[src/rtl/unidade_controle_multiciclo.sv]
// Moore control FSM for the multicycle RISC-V datapath: sequences fetch/decode/execute,
// handshakes with a variable-latency memory and guards every memory wait with a watchdog.
module unidade_controle_multiciclo #(
    parameter int MEM_WAIT_MAX    = 15,
    parameter bit HALT_ON_ILLEGAL = 1'b1
) (
    input  logic       clk,
    input  logic       rst_n,
    input  logic [6:0] opcode,
    input  logic [2:0] funct3,
    input  logic [6:0] funct7,
    input  logic       zero,
    input  logic       mem_ready,
    output logic       PCWrite,
    output logic       IRWrite,
    output logic       RegWrite,
    output logic       MemRead,
    output logic       MemWrite,
    output logic       AdrSrc,
    output logic [1:0] ResultSrc,
    output logic [1:0] ALUSrcA,
    output logic [1:0] ALUSrcB,
    output logic [3:0] ALUControl,
    output logic [3:0] state,
    output logic       error
);
    typedef enum logic [3:0] {
        S_FETCH    = 4'd0,
        S_DECODE   = 4'd1,
        S_MEMADR   = 4'd2,
        S_MEMREAD  = 4'd3,
        S_MEMWB    = 4'd4,
        S_MEMWRITE = 4'd5,
        S_EXECR    = 4'd6,
        S_ALUWB    = 4'd7,
        S_EXECI    = 4'd8,
        S_JAL      = 4'd9,
        S_BEQ      = 4'd10,
        S_HALT     = 4'd11
    } state_t;

    localparam logic [6:0] OP_LW  = 7'b0000011;
    localparam logic [6:0] OP_SW  = 7'b0100011;
    localparam logic [6:0] OP_R   = 7'b0110011;
    localparam logic [6:0] OP_I   = 7'b0010011;
    localparam logic [6:0] OP_JAL = 7'b1101111;
    localparam logic [6:0] OP_BEQ = 7'b1100011;

    localparam logic [3:0] ALU_ADD = 4'b0010;
    localparam logic [3:0] ALU_SUB = 4'b0110;
    localparam logic [3:0] ALU_OR  = 4'b0001;
    localparam logic [3:0] ALU_AND = 4'b0000;
    localparam logic [3:0] ALU_SLL = 4'b0011;
    localparam logic [3:0] ALU_SRL = 4'b0101;

    localparam logic [7:0] WAIT_LIMIT = 8'(MEM_WAIT_MAX);

    state_t     state_q, state_d, fault_st;
    logic [7:0] wait_q, wait_d, wait_inc;
    logic       error_q, error_d;
    logic       in_wait, timeout, f3_legal;
    logic [3:0] alu_r, alu_i;
    logic       pcw, irw, rgw, mrd, mwr;
    logic       unused_funct7;

    assign unused_funct7 = ^{funct7[6], funct7[4:0]};

    // funct3 decode shared by EXECR and EXECI; only R-type honours the SUB bit
    always_comb begin
        f3_legal = 1'b1;
        alu_r    = ALU_ADD;
        case (funct3)
            3'b000:  alu_r = funct7[5] ? ALU_SUB : ALU_ADD;
            3'b110:  alu_r = ALU_OR;
            3'b111:  alu_r = ALU_AND;
            3'b001:  alu_r = ALU_SLL;
            3'b101:  alu_r = ALU_SRL;
            default: f3_legal = 1'b0;
        endcase
        alu_i = (funct3 == 3'b000) ? ALU_ADD : alu_r;
    end

    assign in_wait  = (state_q == S_FETCH) || (state_q == S_MEMREAD) || (state_q == S_MEMWRITE);
    assign wait_inc = wait_q + 8'd1;
    // a ready arriving on the limit cycle still completes normally
    assign timeout  = in_wait && !mem_ready && (wait_inc == WAIT_LIMIT);
    assign fault_st = HALT_ON_ILLEGAL ? S_HALT : S_FETCH;

    always_comb begin
        state_d = state_q;
        error_d = error_q;
        wait_d  = 8'd0;
        case (state_q)
            S_FETCH:    if (mem_ready) state_d = S_DECODE;
            S_DECODE: begin
                case (opcode)
                    OP_LW, OP_SW: state_d = S_MEMADR;
                    OP_R:         state_d = S_EXECR;
                    OP_I:         state_d = S_EXECI;
                    OP_JAL:       state_d = S_JAL;
                    OP_BEQ:       state_d = S_BEQ;
                    default: begin
                        error_d = 1'b1;
                        state_d = fault_st;
                    end
                endcase
            end
            S_MEMADR:   state_d = (opcode == OP_LW) ? S_MEMREAD : S_MEMWRITE;
            S_MEMREAD:  if (mem_ready) state_d = S_MEMWB;
            S_MEMWB:    state_d = S_FETCH;
            S_MEMWRITE: if (mem_ready) state_d = S_FETCH;
            S_EXECR, S_EXECI: begin
                if (!f3_legal) error_d = 1'b1;
                state_d = S_ALUWB;
            end
            S_ALUWB:    state_d = S_FETCH;
            S_JAL:      state_d = S_ALUWB;
            S_BEQ:      state_d = S_FETCH;
            S_HALT:     state_d = S_HALT;
            default:    state_d = S_FETCH;
        endcase
        if (timeout) begin
            error_d = 1'b1;
            state_d = fault_st;
        end else if (in_wait && !mem_ready && state_d == state_q) begin
            wait_d = wait_inc;
        end
    end

    always_ff @(posedge clk or negedge rst_n) begin
        if (!rst_n) begin
            state_q <= S_FETCH;
            wait_q  <= 8'd0;
            error_q <= 1'b0;
        end else begin
            state_q <= state_d;
            wait_q  <= wait_d;
            error_q <= error_d;
        end
    end

    always_comb begin
        pcw        = 1'b0;
        irw        = 1'b0;
        rgw        = 1'b0;
        mrd        = 1'b0;
        mwr        = 1'b0;
        AdrSrc     = 1'b0;
        ResultSrc  = 2'b00;
        ALUSrcA    = 2'b00;
        ALUSrcB    = 2'b00;
        ALUControl = ALU_ADD;
        case (state_q)
            S_FETCH: begin
                mrd       = 1'b1;
                ALUSrcB   = 2'b10;
                ResultSrc = 2'b10;
                irw       = mem_ready;
                pcw       = mem_ready;
            end
            S_DECODE: begin
                ALUSrcA = 2'b01;
                ALUSrcB = 2'b01;
            end
            S_MEMADR: begin
                ALUSrcA = 2'b10;
                ALUSrcB = 2'b01;
            end
            S_MEMREAD: begin
                mrd    = 1'b1;
                AdrSrc = 1'b1;
            end
            S_MEMWB: begin
                ResultSrc = 2'b01;
                rgw       = 1'b1;
            end
            S_MEMWRITE: begin
                mwr    = 1'b1;
                AdrSrc = 1'b1;
            end
            S_EXECR: begin
                ALUSrcA    = 2'b10;
                ALUControl = alu_r;
            end
            S_EXECI: begin
                ALUSrcA    = 2'b10;
                ALUSrcB    = 2'b01;
                ALUControl = alu_i;
            end
            S_ALUWB:  rgw = 1'b1;
            S_JAL: begin
                ALUSrcA = 2'b01;
                ALUSrcB = 2'b10;
                pcw     = 1'b1;
            end
            S_BEQ: begin
                ALUSrcA    = 2'b10;
                ALUControl = ALU_SUB;
                pcw        = zero;
            end
            default: ;
        endcase
    end

    // strobes are gated by rst_n so an asynchronous reset silences them immediately
    assign PCWrite  = pcw & rst_n;
    assign IRWrite  = irw & rst_n;
    assign RegWrite = rgw & rst_n;
    assign MemRead  = mrd & rst_n;
    assign MemWrite = mwr & rst_n;
    assign state    = state_q;
    assign error    = error_q;
endmodule

[config.mk]
export PLATFORM = asap7
export DESIGN_NAME = unidade_controle_multiciclo
export DESIGN_NICKNAME = d
export VERILOG_FILES = /design/src/rtl/unidade_controle_multiciclo.sv
export SDC_FILE = /design/constraint.sdc
export NUM_CORES = 1
export LEC_CHECK = 0
export ABC_AREA = 0
export BUFFER_PORTS_ARGS = -buffer_cell BUFx2_ASAP7_75t_R
export CELL_PAD_IN_SITES_DETAIL_PLACEMENT = 2
export CELL_PAD_IN_SITES_GLOBAL_PLACEMENT = 2
export CORE_MARGIN = 0.5
export CORE_UTILIZATION = 28
export CORNER = BC
export DETAILED_ROUTE_END_ITERATION = 16
export PLACE_DENSITY = 0.77
export SYNTH_ARGS = -nofsm -noshare
export SYNTH_HDL_FRONTEND = slang
export SYNTH_SLANG_ARGS = --single-unit
[constraint.sdc]
# times in ps, capacitances in fF
create_clock -name clk -period 160 [get_ports clk]
set_input_delay 0 -clock clk [delete_from_list [all_inputs] [get_ports clk]]
set_output_delay 0 -clock clk [all_outputs]
set_load 2 [all_outputs]
==> results by group, run 1 <==
Clock tree
  • H-tree lvl count: 1
  • Sinks on Clock Net: 13
  • Clk root buf: BUFx2
  • CTS tree: done
  • CTS clk-pin slew, worst paths: 21 ps
  • Clock latency on the worst-skew pair: 32 ps
  • CTS Buffer Depth: 2
  • Num CTS Buffers: 3

Yosys
  • Most area-consuming cells after synthesis: DFFASRHQNx1 30%, AND3x1 14%, AO21x1 7.4%
  • Synthesized area: 16.46 µm²
  • Mapped Cells: 138
  • Synth cell types: 31
  • Dominant cell type by area after synthesis: DFFASRHQNx1
  • Yosys Warn Count: 1
  • Sequential fraction of the synthesis area: 0.2994
  • Post-synth ARST share: 1.000
  • Syn Area/Cell: 0.1193 µm²
  • Top-count cell post-synth: AND3x1
  • Ys flop type: DFFASRHQNx1
  • Synth top area share: 0.2994
  • FF+latch count, synth: 13
  • Top post-synthesis cells by count: 26 x AND3x1, 14 x AO21x1, 13 x DFFASRHQNx1

Route
  • Via Count: 1774
  • Iter 0 DRT Violations: 34
  • Vias/cell: 6.075
  • Routed wire length: 600 µm
  • Drt drc: 0
  • Routed Antenna Nets: 0
  • 1st-pass router iterations: 2
  • Average wire per standard cell: 2.055 µm

Critical path
  • Startpoint types: flop
  • Crit path kind: flop to output port
  • Crit path DAT: 194 ps
  • Crit path capture type: output port
  • R2r setup slk: -30 ps
  • Crit-path max FO: 4
  • Worst r2r src: state[1]
  • R2r endpoint: state[2]
  • Worst endpoint required time: 160 ps
  • FF-to-FF path depth: 8
  • Critical Path Start: state[2]
  • Crit path capture: ALUSrcA[1]

Place
  • GP Congestion: 0.5390
  • Detailed placement HPWL: 385.8 µm
  • Post-DP Area: 23.61 µm²
  • Pre-CTS setup slack: -16.76 ps
  • Placed cells: 265
  • Buffers on Ports: 34

Run
  • Max-cap violations: 0

Cells and area
  • Final std cells w/o fill: 292
  • Layout cell share with drive strength beyond 1: 0.5508
  • Area delta synth->final: 66.61%
  • Nets: 258
  • Ant diodes: 0
  • Final Instance Area: 27.43 µm²

STA
  • Actual slew at the worst max-slew pin: 45.53 ps
  • Fin crit share: 1.212
  • Final setup violation count: 28
  • Fin crit period: 193.9 ps
  • Hold Slack: 0.8403 ps
  • Slew Limit Fails: 0
  • RSZ-0062 raised after global routing: yes
  • Setup ws final: -33.94 ps
  • Max transition margin: 0.8577
  • Setup skew after layout: 2.781 ps
  • Fmax: 5156 MHz
  • Final hold vios: 0

Power
  • Pleak: 18.63 nW
  • Peak supply drop: 7.546 mV
  • Power, Total: 0.001344 W
  • Power Density: 49000 nW/µm²

Die
  • Die area: 75.12 µm²
  • Core outline area: 57.56 µm²
  • IO Count: 42
  • Die width: 8.667 µm
  • Die Y-Extent: 8.667 µm
  • Initial core utilization: 0.2860
  • Row count: 28

Global route
  • Total track usage: 0.09323
  • Grt total ovfl: 0
  • Vias in the first global route: 1761
  • Largest net degree at the start of global routing: 14
  • First-pass GRT wire length: 890 µm

Status
  • Failing checks: negative setup slack
  • Status: finished with violations

Worst hold path
  • Hold Crit Class: input pin to asynchronous set/reset pin
[timing repair]
item / CTS / global route
resized for setup: 24 / 20
hold endpoints to repair: 13 / 0
setup endpoints to repair: 27 / 28
pin swaps: 21 / 23
hold buffers: 2 / 0
setup buffers: 17 / 7
[sequential cells by signal, indices dropped and copies added (netlist names)]
signal,flops
wait_q,8
error,1
state,4
[how the worst min path moves through the flow]
stage	slack [ps]	end	cells after the start	startpoint
6_report	0.8	wait_q[6]	3	rst_n
5_1_grt	2	wait_q[6]	3	rst_n
4_1_cts	0.9	wait_q[6]	3	rst_n
3_5_place_dp	7	wait_q[6]	1	rst_n
3_3_place_gp	7	wait_q[6]	1	rst_n
2_1_floorplan	-17	error	0	rst_n
[kinds of logic (layout without fill, tap and decap cells)]
family                 Yosys count  count (layout)  synth area share
AO/OA/AOI/OAI                   30              30            0.1940
other                            2              14          0.005314
flip-flops                      13              13            0.2994
XOR/XNOR                         4               4           0.03986
AND/OR/NAND/NOR                 70              70            0.3906
buffers and inverters           19             105           0.07086
[per-stage QoR]
stage	util	setup TNS [ps]
6_report	0.4764	-597.0
5_1_grt	0.4764	-707.6
4_1_cts	0.4562	-459.7
3_5_place_dp	0.4101	-172.7
3_3_place_gp	0.4101	-119.2
2_1_floorplan	-	-88.01
[placed cells by master, fill, tap and decap left out, drive strengths merged]
cell type,n
OAI21,3
AO21,14
TIEHI,13
AND5,2
OR4,3
OR3,4
AO221,1
OA211,4
DFFASRHQN,13
XNOR2,1
AO32,2
AND2,13
OR2,4
OA21,3
BUF,92
TIELO,1
AOI21,1
XOR2,3
NOR2,5
AND3,27
NAND2,7
AND4,4
AO33,1
AOI221,1
INV,13
NOR3,1
[area by class of cell]
class,instances,area [µm²]
Clock buffer,4,0.4520
Multi-Input combinational cell,104,10.94
Fill cell,415,30.14
Tap cell,56,1.633
Timing Repair Buffer,88,8.209
Inverter,13,0.6561
Sequential cell,13,4.928
Tie cell,14,0.6124
[power by group]
part / switching, W / internal, W
combinational: 0.000440 / 0.000644
clock: 0.0000456 / 0.0000673
sequential: 0.0000215 / 0.000124
total: 0.000508 / 0.000836
[routing by layer]
| metal | part of all wire | track usage | wire length (µm) |
|---|---|---|---|
| M7 | 0 | 0 | 0 |
| M4 | 0.057 | 0.02222 | 34 |
| M6 | 0 | 0 | 0 |
| M2 | 0.40 | 0.2045 | 240 |
| M3 | 0.52 | 0.2015 | 312 |
| M5 | 0.022 | 0.01924 | 13 |
[worst max-delay path, stage by stage, from the launching register on]
cell and delay, ps:
DFFASRHQNx1 51, BUFx3 22, INVx3 8, AND3x1 19
AO21x1 17, AND2x2 19, AO21x1 12, BUFx3 13
(Power assumes the default switching activity.)
==> run 2: changes to the inputs <==
--- a/config.mk
+++ b/config.mk
@@ -10,10 +10,10 @@
 export CELL_PAD_IN_SITES_DETAIL_PLACEMENT = 2
 export CELL_PAD_IN_SITES_GLOBAL_PLACEMENT = 2
 export CORE_MARGIN = 0.5
-export CORE_UTILIZATION = 28
+export CORE_UTILIZATION = 31
 export CORNER = BC
 export DETAILED_ROUTE_END_ITERATION = 16
-export PLACE_DENSITY = 0.77
+export PLACE_DENSITY = 0.81
 export SYNTH_ARGS = -nofsm -noshare
 export SYNTH_HDL_FRONTEND = slang
 export SYNTH_SLANG_ARGS = --single-unit
==> constraint.sdc (replaced) <==
# times in ps, capacitances in fF
create_clock -name clk -period 219 [get_ports clk]
set_input_delay 0 -clock clk [delete_from_list [all_inputs] [get_ports clk]]
set_output_delay 0 -clock clk [all_outputs]
set_load 2 [all_outputs]
==> results by group, run 2 (synthesis gave the netlist of run 1 again) <==
Clock tree
  • CTS tree: done
  • Sinks on Clock Net: 13 (unchanged)
  • Clk root buf: BUFx2
  • CTS clk-pin slew, worst paths: 18 ps (-3 ps)
  • Clock latency on the worst-skew pair: 30 ps (-2 ps)
  • H-tree lvl count: 1 (unchanged)
  • Num CTS Buffers: 3 (unchanged)
  • CTS Buffer Depth: 2 (unchanged)

Global route
  • Total track usage: 0.07634 (-0.01688)
  • Vias in the first global route: 1527 (-13%)
  • M2 usage: 0.1668 (-0.03776)
  • GR M4 Demand/Resource: 0.01284 (-0.009378)
  • Grt total ovfl: 0 (unchanged)
  • First-pass GRT wire length: 673 µm (-24%)
  • Largest net degree at the start of global routing: 14 (unchanged)
  • GRT M3 Usage: 0.1649 (-0.03656)
  • GR peak layer: M2

Die
  • Row count: 26 (-7.1%)
  • Die area: 68.66 µm² (-8.6%)
  • Die Y-Extent: 8.286 µm (-4.4%)
  • Initial core utilization: 0.3241 (+0.03808)
  • IO Count: 42 (unchanged)
  • Die width: 8.286 µm (-4.4%)
  • Core outline area: 50.80 µm² (-12%)

Critical path
  • R2r endpoint: wait_q[6]
  • FF-to-FF path depth: 5 (-3)
  • Worst r2r src: wait_q[2]
  • Crit path kind: flop to output port
  • Crit path capture type: output port
  • Crit path DAT: 209 ps (+15 ps)
  • R2r setup slk: 25 ps (+55 ps)
  • Worst endpoint required time: 219 ps (+59 ps)
  • Crit-path max FO: 9 (+5)
  • Startpoint types: flop

Route
  • Routed Antenna Nets: 0 (unchanged)
  • 1st-pass router iterations: 2 (unchanged)
  • Drt drc: 0 (unchanged)
  • Iter 0 DRT Violations: 20 (-41%)
  • Routed wire length: 423 µm (-30%)
  • Average wire per standard cell: 1.741 µm (-15%)
  • Vias/cell: 5.951 (-2.1%)
  • Via Count: 1446 (-18%)

STA
  • Fin crit period: 208.6 ps
  • Actual slew at the worst max-slew pin: 57.49 ps (+11.96 ps)
  • Fin crit share: 0.9524
  • Setup TNS: 0 ps (+597.0 ps)
  • Slew Limit Fails: 0 (unchanged)
  • Setup skew after layout: 2.135 ps (-0.6462 ps)
  • Fmax: 4794 MHz
  • Final setup violation count: 0 (-100%)
  • Final hold vios: 0 (unchanged)
  • RSZ-0062 raised after global routing: no
  • Max transition margin: 0.8204 (-0.03737)

Power
  • Power, Total: 0.0006378 W (-53%)
  • Combinational fraction of design power: 0.737 (-0.070)
  • Pleak: 12.11 nW (-35%)
  • Sw Share: 0.4392 (+0.06143)
  • Power Density: 29620 nW/µm² (-40%)
  • Peak supply drop: 3.998 mV (-47%)
  • Clock Power Share: 0.084 (about the same)
  • Sequential share of power: 0.179 (+0.070)
  • NetSw: 0.0002801 W (-45%)
  • Int Power: 0.0003577 W (-57%)

Worst hold path
  • Hold Crit Class: input pin to asynchronous set/reset pin

Cells and area
  • Largest register by flop count: wait_q
  • Layout cell share with drive strength beyond 1: 0.4136 (-0.1372)
  • Commonest cells after routing, fill and taps aside: 40 x BUFx2, 26 x AND3x1, 14 x AO21x1
  • Layout Utilization: 0.4239 (-0.05251)
  • Area delta synth->final: 30.82%
  • Most common cell after layout, fill and taps aside: BUFx2
  • Nets: 213 (-17%)
  • Max reg flops: 8 (unchanged)
  • Ant diodes: 0 (unchanged)

Place
  • Buffers on Ports: 34 (unchanged)
  • Detailed placement HPWL: 335.9 µm (-13%)
  • GP Congestion: 0.5290 (-1.9%)

Run
  • Max-cap violations: 0 (unchanged)

Status
  • Status: finished, final reports clean
run 2: changes by cell type in the layout (fill, tap and decap cells not counted), moves of 2 or more:
cell    before  now
AND2x2       7   12
AND2x4       6    1
AND3x1      24   26
AND3x4       2    0
BUFx2       24   40
BUFx3       53    6
BUFx6f      14    1
INVx3        2    0
NOR2x1       3    5
NOR2x2       2    0
run 2: worst max path at each step:
stage / from / to / slack [ps]
finish: state[3] / ALUSrcA[1] / 10
global route: state[3] / ALUSrcA[1] / 5
CTS: state[2] / ALUSrcA[1] / 5
detailed placement: wait_q[2] / wait_q[6] / 27
global placement: wait_q[2] / wait_q[6] / 31
floorplan: wait_q[1] / wait_q[6] / 33
run 2: worst max-delay path, stage by stage (launching register included):
cell,delay (ps)
DFFASRHQNx1,65
INVx2,17
AND2x2,25
AO21x1,21
AND2x2,18
AO21x1,16
BUFx2,15
run 2: layout make-up:
| cell class | count | area (µm²) |
|---|---|---|
| Inverter | 13 | 0.6124 |
| Multi-Input combinational cell | 104 | 10.28 |
| Tap cell | 52 | 1.516 |
| Fill cell | 382 | 29.26 |
| Timing Repair Buffer | 43 | 3.295 |
| Tie cell | 14 | 0.6124 |
| Clock buffer | 4 | 0.2916 |
| Sequential cell | 13 | 4.928 |
run 2: layer usage:
metal  wire (µm)  vias to the layer above  share of wire
M3           218                       55           0.52
M2           166                      792           0.39
M4            19                       20          0.045
M5            19                        0          0.045
M6             0                        0              0
M7             0                        -              0
M1             -                      579              -
run 2: what timing repair did:
| item | 4_1_cts | 5_1_grt |
|---|---|---|
| hold endpoints to repair | 13 | 0 |
| setup endpoints to repair | 0 | 1 |
| resized for setup | 0 | 0 |
| hold buffers | 2 | 0 |
| setup buffers | 0 | 2 |
run 2: power groups by stage:
stage	sequential [W]	clock, W	combinational, W
2_1_floorplan	0.000115	0	0.000357
3_3_place_gp	0.000122	0	0.000444
3_5_place_dp	0.000122	0	0.000451
4_1_cts	0.000120	0.0000539	0.000453
5_1_grt	0.000115	0.0000570	0.000490
6_report	0.000114	0.0000536	0.000470
run 2: metrics by stage:
| stage | cells | area (µm²) | hold WS [ps] | setup slack [ps] |
|---|---|---|---|---|
| after floorplan | 150 | 16.99 | -16.90 | 32.58 |
| after global placement | 235 | 20.86 | 5.721 | 31.05 |
| after detailed placement | 235 | 20.86 | 6.545 | 27.37 |
| after CTS | 241 | 21.30 | 2.780 | 5.439 |
| after global routing | 243 | 21.53 | 3.311 | 5.498 |
| final | 243 | 21.53 | 1.597 | 10.42 |
==> run 3: changes to the inputs <==
--- a/config.mk
+++ b/config.mk
@@ -5,15 +5,16 @@
 export SDC_FILE = /design/constraint.sdc
 export NUM_CORES = 1
 export LEC_CHECK = 0
-export ABC_AREA = 0
+export ABC_AREA = 1
 export BUFFER_PORTS_ARGS = -buffer_cell BUFx2_ASAP7_75t_R
 export CELL_PAD_IN_SITES_DETAIL_PLACEMENT = 2
 export CELL_PAD_IN_SITES_GLOBAL_PLACEMENT = 2
 export CORE_MARGIN = 0.5
-export CORE_UTILIZATION = 31
+export CORE_UTILIZATION = 34
 export CORNER = BC
 export DETAILED_ROUTE_END_ITERATION = 16
-export PLACE_DENSITY = 0.81
+export PLACE_DENSITY = 0.83
+export RECOVER_POWER = 50
 export SYNTH_ARGS = -nofsm -noshare
 export SYNTH_HDL_FRONTEND = slang
 export SYNTH_SLANG_ARGS = --single-unit
==> results by group, run 3 <==
Status
  • Status: finished, final reports clean

Route
  • Iter 0 DRT Violations: 38 (+90%)
  • Drt drc: 0 (unchanged)
  • Routed Antenna Nets: 0 (unchanged)
  • Via Count: 1615 (+12%)
  • Average wire per standard cell: 1.560 µm (-10%)
  • 1st-pass router iterations: 2 (unchanged)
  • Vias/cell: 5.550 (-6.7%)
  • Routed wire length: 454 µm (+7.3%)

Cells and area
  • Final std cells w/o fill: 291 (+20%)
  • Ant diodes: 0 (unchanged)
  • Most common cell after layout, fill and taps aside: BUFx2
  • Reg area: 4.928 µm² (unchanged)
  • Max reg flops: 8 (unchanged)
  • Nets: 255 (+20%)
  • Area delta synth->final: 23.73%
  • Largest register by flop count: wait_q
  • Layout cell share with drive strength beyond 1: 0.3004 (-0.1132)
  • Multi-input gate area: 14.71 µm² (+43%)
  • Commonest cells after routing, fill and taps aside: 41 x BUFx2, 36 x NOR2x1, 31 x NAND2x1
  • Filler Cells Inserted: 443 (+16%)

Clock tree
  • Sinks on Clock Net: 13 (unchanged)
  • Clock latency on the worst-skew pair: 31 ps (about the same)
  • CTS tree: done
  • Clk root buf: BUFx2
  • H-tree lvl count: 1 (unchanged)
  • CTS Buffer Depth: 2 (unchanged)
  • CTS clk-pin slew, worst paths: 19 ps (about the same)
  • Num CTS Buffers: 3 (unchanged)

Global route
  • Vias in the first global route: 1637 (+7.2%)
  • Grt total ovfl: 0 (unchanged)
  • First-pass GRT wire length: 740 µm (+10%)
  • Total track usage: 0.07395 (-0.002398)
  • Largest net degree at the start of global routing: 14 (unchanged)

STA
  • Final setup violation count: 0 (unchanged)
  • Slew Limit Fails: 0 (unchanged)
  • Hold Slack: 0.4296 ps (-1.167 ps)
  • Fmax: 4825 MHz (+0.65%)
  • Setup skew after layout: 2.270 ps (+0.1352 ps)
  • RSZ-0062 raised after global routing: no
  • Max transition margin: 0.8175 (-0.002901)
  • Setup TNS: 0 ps (unchanged)
  • Actual slew at the worst max-slew pin: 58.41 ps (+0.9285 ps)
  • Final hold vios: 0 (unchanged)
  • Fin crit period: 207.2 ps (-1.340 ps)
  • Fin crit share: 0.9463 (-0.006121)

Power
  • Peak supply drop: 4.998 mV (+25%)
  • Pleak: 14.28 nW (+18%)
  • Power Density: 26900 nW/µm² (-9.2%)

Yosys
  • Post-synth ARST share: 1.000 (unchanged)
  • Yosys Warn Count: 1 (unchanged)
  • Synth top area share: 0.2285 (-0.07085)
  • Ys flop type: DFFASRHQNx1
  • Synth cell types: 28 (-9.7%)
  • Top-count cell post-synth: NOR2x1
  • FF+latch count, synth: 13 (unchanged)
  • Synthesized area: 21.56 µm² (+31%)
  • Most area-consuming cells after synthesis: DFFASRHQNx1 23%, NOR2x1 14%, NAND2x1 13%
  • Top post-synthesis cells by count: 35 x NOR2x1, 31 x NAND2x1, 17 x INVx1
  • Syn Area/Cell: 0.1198 µm² (+0.43%)
  • Sequential fraction of the synthesis area: 0.2285 (-0.07085)
  • Mapped Cells: 180 (+30%)
  • Dominant cell type by area after synthesis: DFFASRHQNx1

Critical path
  • Crit-path max FO: 5 (-4)
  • Critical path's slowest cell: DFFASRHQNx1
  • Critical-path cell list: BUFx2 > BUFx3 > NAND2x1 > NOR2x1 > AO21x1 > AO21x1 > BUFx2
  • Crit path kind: flop to output port
  • WP buf/inv: 3 (+1)
  • CP top delay family: buffers and inverters
  • Worst endpoint required time: 219 ps (about the same)
  • Startpoint types: flop
  • Crit path capture type: output port
  • CP max stage delay: 40 ps (-25 ps)
  • Crit path DAT: 207 ps (about the same)

Run
  • Max-cap violations: 0 (unchanged)

Die
  • Core outline area: 61.73 µm² (+22%)
  • Die Y-Extent: 8.963 µm (+8.2%)
  • Row count: 29 (+12%)
  • IO Count: 42 (unchanged)
  • Die area: 80.34 µm² (+17%)
  • Die width: 8.963 µm (+8.2%)
  • Initial core utilization: 0.3493 (+0.02526)

Worst hold path
  • Hold Crit Class: input pin to asynchronous set/reset pin

Place
  • Buffers on Ports: 34 (unchanged)
  • GP Congestion: 0.5142 (-2.8%)
  • Placed cells: 284 (+21%)
  • Detailed placement HPWL: 380 µm (+13%)
[run 3: changes by cell type in the layout (fill, tap and decap cells not counted), moves of 4 or more]
cell and change:
NOR2x1 +31, NAND2x1 +24, AND3x1 -22, AOI21x1 +9, INVx1 +8, AND2x2 -7
AO21x1 -7, NOR3x1 +7, OAI21x1 +7, NAND3x1 +6, NAND2x2 +5, OA211x2 -4
OR2x2 -4
[run 3: path summary, 6_finish.rpt]
check / to / cells past startpoint / startpoint / slack [ps]
max: PCWrite / 7 / state[0] / 12
min: wait_q[6] / 3 / rst_n / 0.4
max reg2reg: wait_q[1] / 8 / state[2] / 15
min reg2reg: wait_q[5] / 1 / wait_q[5] / 49
max in group asynchronous: wait_q[5] / 3 / rst_n / 204
min in group clk: error / 5 / funct3[1] / 9
[run 3: what timing repair did]
| action | 4_1_cts | 5_1_grt |
|---|---|---|
| hold buffers | 2 | 0 |
| setup buffers | 0 | 1 |
| gates resized for setup | 0 | 0 |
| endpoints found under the hold margin | 13 | 0 |
| setup endpoints to repair | 0 | 2 |
[run 3: logic make-up after synthesis]
family,synth area share
flip-flops,0.2285
XOR/XNOR,0.04462
AO/OA/AOI/OAI,0.1481
buffers and inverters,0.08249
other,0.004057
AND/OR/NAND/NOR,0.4922
[run 3: report_power, final]
part	total (W)	switching, W	internal, W
registers	0.000110	0.0000192	0.0000906
logic	0.000527	0.000335	0.000192
clock network	0.0000808	0.0000317	0.0000491
total	0.000718	0.000386	0.000332
[run 3: final cells by class]
type                            instances  area share
Clock buffer                            4     0.01694
Inverter                               22     0.04372
Tap cell                               58     0.06339
Timing Repair Buffer                   42      0.1169
Tie cell                               14     0.02295
Sequential cell                        13      0.1847
Multi-Input combinational cell        138      0.5514
[run 3: metal layers]
| layer | global-route usage | wire [µm] | vias up |
|---|---|---|---|
| M7 | 0 | 0 | - |
| M6 | 0 | 0 | 0 |
| M5 | 0.01591 | 17 | 0 |
| M4 | 0.01682 | 23 | 23 |
| M3 | 0.1483 | 224 | 53 |
| M2 | 0.1760 | 189 | 879 |
| M1 | - | - | 660 |
[run 3: per-stage QoR]
stage          setup WS, ps  utilization  power (W)  area, µm²
6_report              11.76       0.4322  0.0007178      26.68
2_1_floorplan         20.39            -  0.0005445      22.09
3_3_place_gp          25.53       0.4230  0.0006394      26.11
5_1_grt               4.249       0.4322  0.0007491      26.68
4_1_cts               1.856       0.4327  0.0007283      26.71
3_5_place_dp          22.49       0.4230  0.0006466      26.11
[run 3: tightest hold or removal path, stage by stage]
cell and delay, ps:
BUFx2 10, BUFx2 16, BUFx2 28
